==> config.mk <==
export PLATFORM = asap7
export DESIGN_NAME = pcsrc_ctrl_flat
export DESIGN_NICKNAME = d
export VERILOG_FILES = /design/src/rtl/pcsrc_ctrl_if.sv /design/src/rtl/pcsrc_ctrl.sv /design/src/flat_wrapper.sv
export SDC_FILE = /design/constraint.sdc
export NUM_CORES = 1
export LEC_CHECK = 0
export BUFFER_PORTS_ARGS = -buffer_cell BUFx2_ASAP7_75t_R
export CORE_ASPECT_RATIO = 1.2
export CORE_MARGIN = 1.5
export CORE_UTILIZATION = 28
export CORNER = BC
export CTS_BUF_LIST = BUFx8_ASAP7_75t_R BUFx16f_ASAP7_75t_R
export DETAILED_ROUTE_END_ITERATION = 8
export SLEW_MARGIN = 20
export SYNTH_ARGS = -nofsm -noshare
export SYNTH_HDL_FRONTEND = slang
export SYNTH_SLANG_ARGS = --single-unit
==> constraint.sdc <==
# times in ps, capacitances in fF
create_clock -name clk -period 270 [get_ports clk]
set_input_delay 54 -clock clk [delete_from_list [all_inputs] [get_ports clk]]
set_output_delay 54 -clock clk [all_outputs]
set_load 2 [all_outputs]
==> src/rtl/pcsrc_ctrl_if.sv <==
// Bundle of request and PC-update control signals between the instruction
// sequencer (master) and the next-PC controller (slave).
interface pcsrc_ctrl_if;
    logic       req_valid;
    logic [2:0] req_kind;
    logic       zero;
    logic       exc_opcode;
    logic       exc_overflow;
    logic       exc_div0;
    logic [2:0] pcsrc_selector;
    logic       pc_write;
    logic       epc_write;
    logic       alu_pc_minus4;
    logic       mem_read;
    logic [7:0] vec_addr;
    logic       busy;
    logic       done;

    modport master (
        output req_valid, req_kind, zero, exc_opcode, exc_overflow, exc_div0,
        input  pcsrc_selector, pc_write, epc_write, alu_pc_minus4, mem_read,
               vec_addr, busy, done
    );

    modport slave (
        input  req_valid, req_kind, zero, exc_opcode, exc_overflow, exc_div0,
        output pcsrc_selector, pc_write, epc_write, alu_pc_minus4, mem_read,
               vec_addr, busy, done
    );
endinterface

==> src/rtl/pcsrc_ctrl.sv <==
// Next-PC sequencer: commits one PC update per request or runs the exception
// sequence (save EPC, read vector byte, load PC from it).
module pcsrc_ctrl #(
    parameter int         MEM_LAT = 2,
    parameter logic [7:0] VEC_OPC = 8'hFD,
    parameter logic [7:0] VEC_OVF = 8'hFE,
    parameter logic [7:0] VEC_DIV = 8'hFF
) (
    input logic        clk,
    input logic        reset,
    pcsrc_ctrl_if.slave bus
);

    typedef enum logic [2:0] {
        IDLE, COMMIT, EXC_EPC, EXC_MEM, EXC_LOAD, DONE
    } state_t;

    state_t     state, state_d;
    logic [2:0] lat_cnt, lat_cnt_d;
    logic [2:0] sel_q, sel_d;
    logic [7:0] vec_q, vec_d;
    logic       pc_write_q, pc_write_d;
    logic       epc_write_q, epc_write_d;
    logic       alu_q, alu_d;
    logic       mem_read_q, mem_read_d;
    logic       busy_q, busy_d;
    logic       done_q, done_d;
    logic       illegal_kind;
    logic       exc_any;
    logic       take;
    logic [2:0] take_sel;

    // Every output flop is loaded with the value belonging to the next state,
    // so outputs appear in the same cycle as the state they describe.
    always_ff @(posedge clk or posedge reset) begin
        if (reset) begin
            state       <= IDLE;
            lat_cnt     <= 3'd0;
            sel_q       <= 3'b000;
            vec_q       <= 8'h00;
            pc_write_q  <= 1'b0;
            epc_write_q <= 1'b0;
            alu_q       <= 1'b0;
            mem_read_q  <= 1'b0;
            busy_q      <= 1'b0;
            done_q      <= 1'b0;
        end else begin
            state       <= state_d;
            lat_cnt     <= lat_cnt_d;
            sel_q       <= sel_d;
            vec_q       <= vec_d;
            pc_write_q  <= pc_write_d;
            epc_write_q <= epc_write_d;
            alu_q       <= alu_d;
            mem_read_q  <= mem_read_d;
            busy_q      <= busy_d;
            done_q      <= done_d;
        end
    end

    always_comb begin
        state_d      = state;
        lat_cnt_d    = lat_cnt;
        sel_d        = sel_q;
        vec_d        = vec_q;
        pc_write_d   = 1'b0;
        epc_write_d  = 1'b0;
        alu_d        = 1'b0;
        mem_read_d   = 1'b0;
        busy_d       = 1'b0;
        done_d       = 1'b0;
        illegal_kind = bus.req_kind[2] & bus.req_kind[1];
        exc_any      = bus.exc_opcode | bus.exc_overflow | bus.exc_div0 | illegal_kind;
        take         = 1'b0;
        take_sel     = 3'b000;

        case (bus.req_kind)
            3'b000:  begin take = 1'b1;      take_sel = 3'b000; end
            3'b001:  begin take = bus.zero;  take_sel = 3'b010; end
            3'b010:  begin take = ~bus.zero; take_sel = 3'b010; end
            3'b011:  begin take = 1'b1;      take_sel = 3'b001; end
            3'b100:  begin take = 1'b1;      take_sel = 3'b000; end
            3'b101:  begin take = 1'b1;      take_sel = 3'b011; end
            default: begin take = 1'b0;      take_sel = 3'b000; end
        endcase

        case (state)
            IDLE: begin
                if (bus.req_valid) begin
                    busy_d = 1'b1;
                    if (exc_any) begin
                        state_d     = EXC_EPC;
                        epc_write_d = 1'b1;
                        alu_d       = 1'b1;
                        sel_d       = 3'b000;
                        if (bus.exc_opcode || illegal_kind)
                            vec_d = VEC_OPC;
                        else if (bus.exc_overflow)
                            vec_d = VEC_OVF;
                        else
                            vec_d = VEC_DIV;
                    end else begin
                        state_d = COMMIT;
                        if (take) begin
                            pc_write_d = 1'b1;
                            sel_d      = take_sel;
                        end
                    end
                end
            end
            COMMIT: begin
                state_d = DONE;
                done_d  = 1'b1;
            end
            EXC_EPC: begin
                state_d    = EXC_MEM;
                lat_cnt_d  = 3'd0;
                mem_read_d = 1'b1;
                busy_d     = 1'b1;
                sel_d      = 3'b000;
            end
            // Hold the read strobe until the vector byte has had MEM_LAT cycles.
            EXC_MEM: begin
                busy_d = 1'b1;
                if (lat_cnt == 3'(MEM_LAT - 1)) begin
                    state_d    = EXC_LOAD;
                    sel_d      = 3'b100;
                    pc_write_d = 1'b1;
                end else begin
                    lat_cnt_d  = lat_cnt + 3'd1;
                    mem_read_d = 1'b1;
                end
            end
            EXC_LOAD: begin
                state_d = DONE;
                done_d  = 1'b1;
            end
            DONE: begin
                state_d = IDLE;
            end
            default: begin
                state_d = IDLE;
            end
        endcase
    end

    assign bus.pcsrc_selector = sel_q;
    assign bus.pc_write       = pc_write_q;
    assign bus.epc_write      = epc_write_q;
    assign bus.alu_pc_minus4  = alu_q;
    assign bus.mem_read       = mem_read_q;
    assign bus.vec_addr       = vec_q;
    assign bus.busy           = busy_q;
    assign bus.done           = done_q;

endmodule
==> src/flat_wrapper.sv <==
// flat-port wrapper written by rule: the top's interface ports become plain ports
module pcsrc_ctrl_flat 
#(
    parameter int         MEM_LAT = 2,
    parameter logic [7:0] VEC_OPC = 8'hFD,
    parameter logic [7:0] VEC_OVF = 8'hFE,
    parameter logic [7:0] VEC_DIV = 8'hFF
)
  (clk, reset, bus_req_valid, bus_req_kind, bus_zero, bus_exc_opcode, bus_exc_overflow, bus_exc_div0, bus_pcsrc_selector, bus_pc_write, bus_epc_write, bus_alu_pc_minus4, bus_mem_read, bus_vec_addr, bus_busy, bus_done);
  pcsrc_ctrl_if bus_i ();
  input logic clk;
  input logic reset;
  input wire logic [$bits(bus_i.req_valid)-1:0] bus_req_valid;
  input wire logic [$bits(bus_i.req_kind)-1:0] bus_req_kind;
  input wire logic [$bits(bus_i.zero)-1:0] bus_zero;
  input wire logic [$bits(bus_i.exc_opcode)-1:0] bus_exc_opcode;
  input wire logic [$bits(bus_i.exc_overflow)-1:0] bus_exc_overflow;
  input wire logic [$bits(bus_i.exc_div0)-1:0] bus_exc_div0;
  output wire logic [$bits(bus_i.pcsrc_selector)-1:0] bus_pcsrc_selector;
  output wire logic [$bits(bus_i.pc_write)-1:0] bus_pc_write;
  output wire logic [$bits(bus_i.epc_write)-1:0] bus_epc_write;
  output wire logic [$bits(bus_i.alu_pc_minus4)-1:0] bus_alu_pc_minus4;
  output wire logic [$bits(bus_i.mem_read)-1:0] bus_mem_read;
  output wire logic [$bits(bus_i.vec_addr)-1:0] bus_vec_addr;
  output wire logic [$bits(bus_i.busy)-1:0] bus_busy;
  output wire logic [$bits(bus_i.done)-1:0] bus_done;
  assign bus_i.req_valid = bus_req_valid;
  assign bus_i.req_kind = bus_req_kind;
  assign bus_i.zero = bus_zero;
  assign bus_i.exc_opcode = bus_exc_opcode;
  assign bus_i.exc_overflow = bus_exc_overflow;
  assign bus_i.exc_div0 = bus_exc_div0;
  assign bus_pcsrc_selector = bus_i.pcsrc_selector;
  assign bus_pc_write = bus_i.pc_write;
  assign bus_epc_write = bus_i.epc_write;
  assign bus_alu_pc_minus4 = bus_i.alu_pc_minus4;
  assign bus_mem_read = bus_i.mem_read;
  assign bus_vec_addr = bus_i.vec_addr;
  assign bus_busy = bus_i.busy;
  assign bus_done = bus_i.done;
  pcsrc_ctrl #(.MEM_LAT(MEM_LAT), .VEC_OPC(VEC_OPC), .VEC_OVF(VEC_OVF), .VEC_DIV(VEC_DIV)) u_core (.clk(clk), .reset(reset), .bus(bus_i));
endmodule
==> flow_metrics.tcl, run 1 <==
set metrics [dict create \
    status "finished clean" \
    drtIter0Drc 26 \
    cts_tree "built" \
    die_w_um 9.48 \
    r2r_slack_ps 87 \
    hold_violations 0 \
    yosysWarningCount 1 \
    cts.path.max_buffers 2 \
    synth_cells 101 \
    cts.sinks 17 \
    clockPowerShare_pct 18.8 \
    synth_top_area_share_pct 45.7 \
    via_count 935 \
    peakVddDrop_v 0.00328 \
    p_leak_uw 0.00906 \
    slew_headroom_pct 68.9 \
    async_flop_share_pct 100 \
    synth_common_cells "INVx1 (23), DFFASRHQNx1 (17), BUFx2 (6), AND2x2 (5), NAND2x1 (5)" \
    critical_path_class "flip-flop to flip-flop" \
    powerDensity_nw_per_um2 23600 \
    cts_setup_buffers 0 \
    seq_area_frac_synth_pct 45.7 \
    hold_depth 3 \
    p_seq_share_pct 35.9 \
    drv_cap 0 \
    area_delta_synth_final_pct 29.9 \
    dp_worst_setup_slack_ps 86.0 \
    worstReg2RegStart "u_core.state[2]$_DFFE_PP0P_" \
    fin_crit_sh_pct 67.9 \
    fin_ws_ps 86.6 \
    path_max_fanout 7 \
    h-tree-depth 1 \
    place_congestion 0.473 \
    setup_tns_ps 0 \
    antenna_cells 0 \
    die-area_um2 102 \
    rsz0062_at_grt "false" \
    routed-wl-m3_um 134 \
    combPwrFrac_pct 45.3 \
    max_stage_delay_ps 58 \
    crit_chain "INVx1, OR3x1, NOR2x2, AO221x1, AO32x1" \
    ys_types 31 \
    hold-path-endpoint "u_core.state[0]$_DFFE_PP0P_" \
    vias_per_cell 4.77 \
    synthFlopType "DFFASRHQNx1" \
    io_pins 27 \
    timing.rr.end "u_core.bus.pcsrc_selector[2]$_DFFE_PP0P_" \
    core-area_um2 48.6 \
    overflow 0 \
    min_from "bus_req_valid" \
    cp.arrival_ps 204 \
    grt_pass1_wl_um 422 \
    post_drt_wl_per_cell_um 1.31 \
    p_sw_share_pct 35.9 \
    drt-total-wl_um 257 \
    synthAdderAreaFrac_pct 0.930 \
    final_nets 151 \
    synthTopCellsByArea "DFFASRHQNx1 (46%), INVx1 (7.1%), XOR2x2 (3.4%)" \
    dr.pass1.iters 2 \
    io_buffers 26 \
    grt_pass1_vias 963 \
    slew_viol_final 0 \
    intPower_uw 277 \
    die_h_um 10.8 \
    cts_buffers 3 \
    finalSetupViolations 0 \
    ctsHoldBuffers 0 \
    post_cts_resized 0 \
    grt_max_degree 18 \
    critPathCaptureType "flip-flop" \
    synth-simple-area-share_pct 20.2 \
    final_antenna_net_count 0 \
    drc 0 \
    netlist_area_um2 14.1 \
    max_freq_mhz 5450 \
    hold_class "primary input to flip-flop" \
    wl_m2_um 84 \
    wl_m4_um 17 \
    drive_above_1_share_pct 37.1 \
    synth_comb_area_leader "simple AND/OR/NAND/NOR gates" \
    ctsRootBufferMaster "BUFx8" \
    post-dp-hpwl_um 228 \
    worstMarginPinSlew_ps 99.4 \
    ff2ff_path_depth 5 \
    ys_ff_latch 17 \
    start_util_pct 29.1 \
    clk-insertion-delay-late_ps 33 \
    crit_required_ps 290 \
    cts.clk_slew.worst_paths_ps 10 \
    synth_compound_area_share_pct 17.8 \
    fillCellCount 260 \
    row_count 28 \
    yosysTopAreaCell "DFFASRHQNx1" \
    top_layer_used "M5" \
    grt_usage_pct 3.25 \
    p_switching_uw 155 \
    start_kind "flip-flop" \
    crit_slowest_cell "DFFASRHQNx1" \
    skew_ps 1.09 \
    synth-xor-area-share_pct 3.41 \
    period_needed_ps 183 \
    synth.most_common_cell "INVx1" \
    syn-mean-instance-area_um2 0.140 \
    fin_util_pct 37.7 \
]
## layout make-up
type                       instances  area, µm²  area share, %
timing repair buffer              26       1.90           10.3
clock inverter                     1     0.0437          0.239
multi-input combinational         52       5.98           32.6
clock buffer                       3      0.525           2.86
tie                               17      0.744           4.06
sequential                        17       6.44           35.2
inverter                          24       1.06           5.81
tap                               56       1.63           8.91
## worst max-delay path: cells and delay by family (launching register included)
kind,cells,cell delay (ps)
DFF,1,58
and+or+nand+nor,2,50
AOI/OAI and AO/OA,2,43
buffers and inverters,1,16
## per-stage QoR
step / hold WS [ps] / cells / area [µm²] / power [µW]
floorplan: 38.1 / 117 / 14.8 / 320
global placement: 39.4 / 192 / 17.8 / 351
detailed placement: 40.4 / 192 / 17.8 / 355
CTS: 36.9 / 196 / 18.3 / 436
global route: 37.2 / 196 / 18.3 / 448
finish: 36.6 / 196 / 18.3 / 433
## per-layer routing
layer  vias up  track usage, %
M3          46            7.06
M4          17           0.644
M2         493            5.76
M6           0               0
M7           -               0
M1         379               -
M5           0            2.39
## worst max-delay path by stage
stage	end	slack, ps	depth (start not counted)	start
floorplan	u_core.bus.pcsrc_selector[2]$_DFFE_PP0P_	100	5	u_core.state[2]$_DFFE_PP0P_
global placement	u_core.bus.pcsrc_selector[2]$_DFFE_PP0P_	89	6	bus_req_kind[1]
detailed placement	u_core.bus.pcsrc_selector[2]$_DFFE_PP0P_	86	6	bus_req_kind[1]
CTS	u_core.bus.pcsrc_selector[2]$_DFFE_PP0P_	87	5	u_core.state[2]$_DFFE_PP0P_
global route	u_core.bus.pcsrc_selector[2]$_DFFE_PP0P_	80	5	u_core.state[2]$_DFFE_PP0P_
finish	u_core.bus.pcsrc_selector[2]$_DFFE_PP0P_	87	5	u_core.state[2]$_DFFE_PP0P_
## power groups by stage
| stage | registers (µW) | logic, µW | clock network (µW) |
|---|---|---|---|
| 4_1_cts | 155 | 198 | 82.4 |
| 2_1_floorplan | 147 | 173 | 0 |
| 3_3_place_gp | 156 | 195 | 0 |
| 5_1_grt | 157 | 206 | 84.9 |
| 6_report | 155 | 196 | 81.5 |
| 3_5_place_dp | 157 | 198 | 0 |
## state kept, by name, summed over array words and instances (netlist names)
| signal | count |
|---|---|
| u_core.bus.busy | 1 |
| u_core.state | 3 |
| u_core.bus.alu_pc_minus4 | 1 |
| u_core.bus.pc_write | 1 |
| u_core.bus.vec_addr | 3 |
| u_core.bus.pcsrc_selector | 3 |
| u_core.bus.done | 1 |
| u_core.lat_cnt | 3 |
| u_core.bus.mem_read | 1 |
## layout by cell type, fill, tap and decap left out, types with 2 or more instances in the layout
master	instances
TIEHIx1	17
OR3x1	2
OAI21x1	4
BUFx2	26
AO21x1	4
BUFx8	3
XOR2x2	3
DFFASRHQNx1	17
NAND2x1	5
INVx1	24
OR4x1	2
OA21x2	4
AND2x2	5
AND4x1	2
AOI21x1	2
AO21x2	2
AND3x1	4
## logic make-up after synthesis
| group | count (synthesis) |
|---|---|
| flops | 17 |
| fa+ha+maj | 1 |
| simple gates | 26 |
| xor+xnor | 3 |
| buf+inv | 31 |
| other cells | 1 |
| compound gates | 22 |
(Power assumes the default switching activity.)
==> inputs of run 2 (changes only) <==
Clock period 270 ps to 186 ps, I/O delays scaled along.
==> run 2 against run 1 <==
Effect of this change:
- final cell count up 1.5%
- first-iteration DRC count fell by 42%
- worst hold slack lost 17 ps
- cell area is 1.5% higher
- critical path type unchanged
- maximum frequency grew 6.8%
- wire length grew 3.1%
- total power is 50% higher
- worst setup slack lost 72 ps
==> flow_metrics.tcl, run 2 (synthesis gave the netlist of run 1 again) <==
set metrics [dict create \
    fin_crit_sh_pct 92.3 \
    p_leak_uw 0.00928 \
    path_max_fanout 6 \
    critical_path_class "flip-flop to flip-flop" \
    drtIter0Drc 15 \
    slew_headroom_pct 68.1 \
    cts_setup_buffers 0 \
    post_drt_wl_per_cell_um 1.33 \
    dr.pass1.iters 2 \
    crit_required_ps 206 \
    cts.clk_slew.worst_paths_ps 11 \
    final_cell_mix "BUFx2 (26), INVx1 (23), DFFASRHQNx1 (17), TIEHIx1 (17)" \
    final_nets 154 \
    instances_no_fill 199 \
    grt_usage_pct 3.39 \
    start_util_pct 29.1 \
    finalSetupViolations 0 \
    io_buffers 26 \
    die_h_um 10.8 \
    grt_max_degree 18 \
    cts_tree "built" \
    io_pins 27 \
    vias_per_cell 4.82 \
    place_congestion 0.492 \
    ctsHoldBuffers 0 \
    antenna_cells 0 \
    core-area_um2 48.6 \
    powerDensity_nw_per_um2 34900 \
    slew_viol_final 0 \
    post_cts_resized 0 \
    drt-total-wl_um 265 \
    final_antenna_net_count 0 \
    hold_class "primary input to flip-flop" \
    h-tree-depth 1 \
    final_common_cell "BUFx2" \
    drc 0 \
    die_w_um 9.48 \
    setup_tns_ps 0 \
    ctsRootBufferMaster "BUFx8" \
    skew_ps 1.31 \
    peakVddDrop_v 0.00550 \
    worstMarginPinSlew_ps 102 \
    via_count 960 \
    die-area_um2 102 \
    grt_pass1_vias 931 \
    power_uw 649 \
    post-dp-hpwl_um 234 \
    rsz0062_at_grt "false" \
    grt_pass1_wl_um 433 \
    row_count 28 \
    max_freq_mhz 5820 \
    area_delta_synth_final_pct 31.8 \
    dp_cells 195 \
    start_kind "flip-flop" \
    fillCellCount 251 \
    overflow 0 \
    cp.arrival_ps 192 \
    cts_buffers 3 \
    drive_above_1_share_pct 39.2 \
    hold_violations 0 \
    clk-insertion-delay-late_ps 33 \
    period_needed_ps 172 \
    cts.path.max_buffers 2 \
    cts.sinks 17 \
    status "finished clean" \
    drv_cap 0 \
    critPathCaptureType "flip-flop" \
]
[run 2: final cells by class]
type                            instances  area, µm²  area share, %
Tie cell                               17      0.744           4.00
Clock buffer                            3      0.525           2.82
Inverter                               24       1.06           5.72
Clock inverter                          1     0.0583          0.313
Multi-Input combinational cell         52       5.98           32.1
Timing Repair Buffer                   29       2.16           11.6
Tap cell                               56       1.63           8.78
Sequential cell                        17       6.44           34.6
[run 2: per-stage QoR]
step | utilization (%) | worst slack (ps) | hold slack [ps] | area, µm²
2_1_floorplan | - | 16.3 | 37.5 | 14.8
3_3_place_gp | 37.1 | 17.6 | 39.3 | 18.0
3_5_place_dp | 37.1 | 14.8 | 40.8 | 18.0
4_1_cts | 38.3 | 13.7 | 20.4 | 18.6
5_1_grt | 38.3 | 6.72 | 20.1 | 18.6
6_report | 38.3 | 14.2 | 20.0 | 18.6
[run 2: worst paths after layout]
check	depth (start not counted)	end	slack [ps]	from
setup / recovery	5	u_core.bus.pcsrc_selector[2]$_DFFE_PP0P_	14	u_core.state[2]$_DFFE_PP0P_
hold / removal	3	u_core.state[0]$_DFFE_PP0P_	20	bus_req_valid
setup reg to reg	5	u_core.bus.pcsrc_selector[2]$_DFFE_PP0P_	14	u_core.state[2]$_DFFE_PP0P_
hold reg to reg	1	u_core.bus.vec_addr[0]$_DFFE_PP0P_	40	u_core.bus.vec_addr[0]$_DFFE_PP0P_
max in group asynchronous	2	u_core.bus.vec_addr[1]$_DFFE_PP0P_	143	reset
min in group asynchronous	2	u_core.lat_cnt[2]$_DFFE_PP0P_	26	reset
[run 2: where the power goes]
group          internal, µW  leakage, µW  switching [µW]  total [µW]
logic                   162      0.00693             155         317
registers               181      0.00187            30.4         212
clock network          74.7     0.000489            45.6         120
total                   418      0.00928             231         649
[run 2: worst max-delay path, cell delays in order (launching register included)]
cell and delay (ps):
DFFASRHQNx1 51, INVx1 14, OR3x1 33, NOR2x2 17, AO221x1 22, AO32x1 20
[run 2: layer usage]
metal  GRT usage [%]  routed length (µm)  vias up
M7                 0                   0        -
M6                 0                   0        0
M5              1.97                  15        0
M4             0.724                  15       15
M3              7.62                 145       37
M2              6.09                  88      523
M1                 -                   -      385
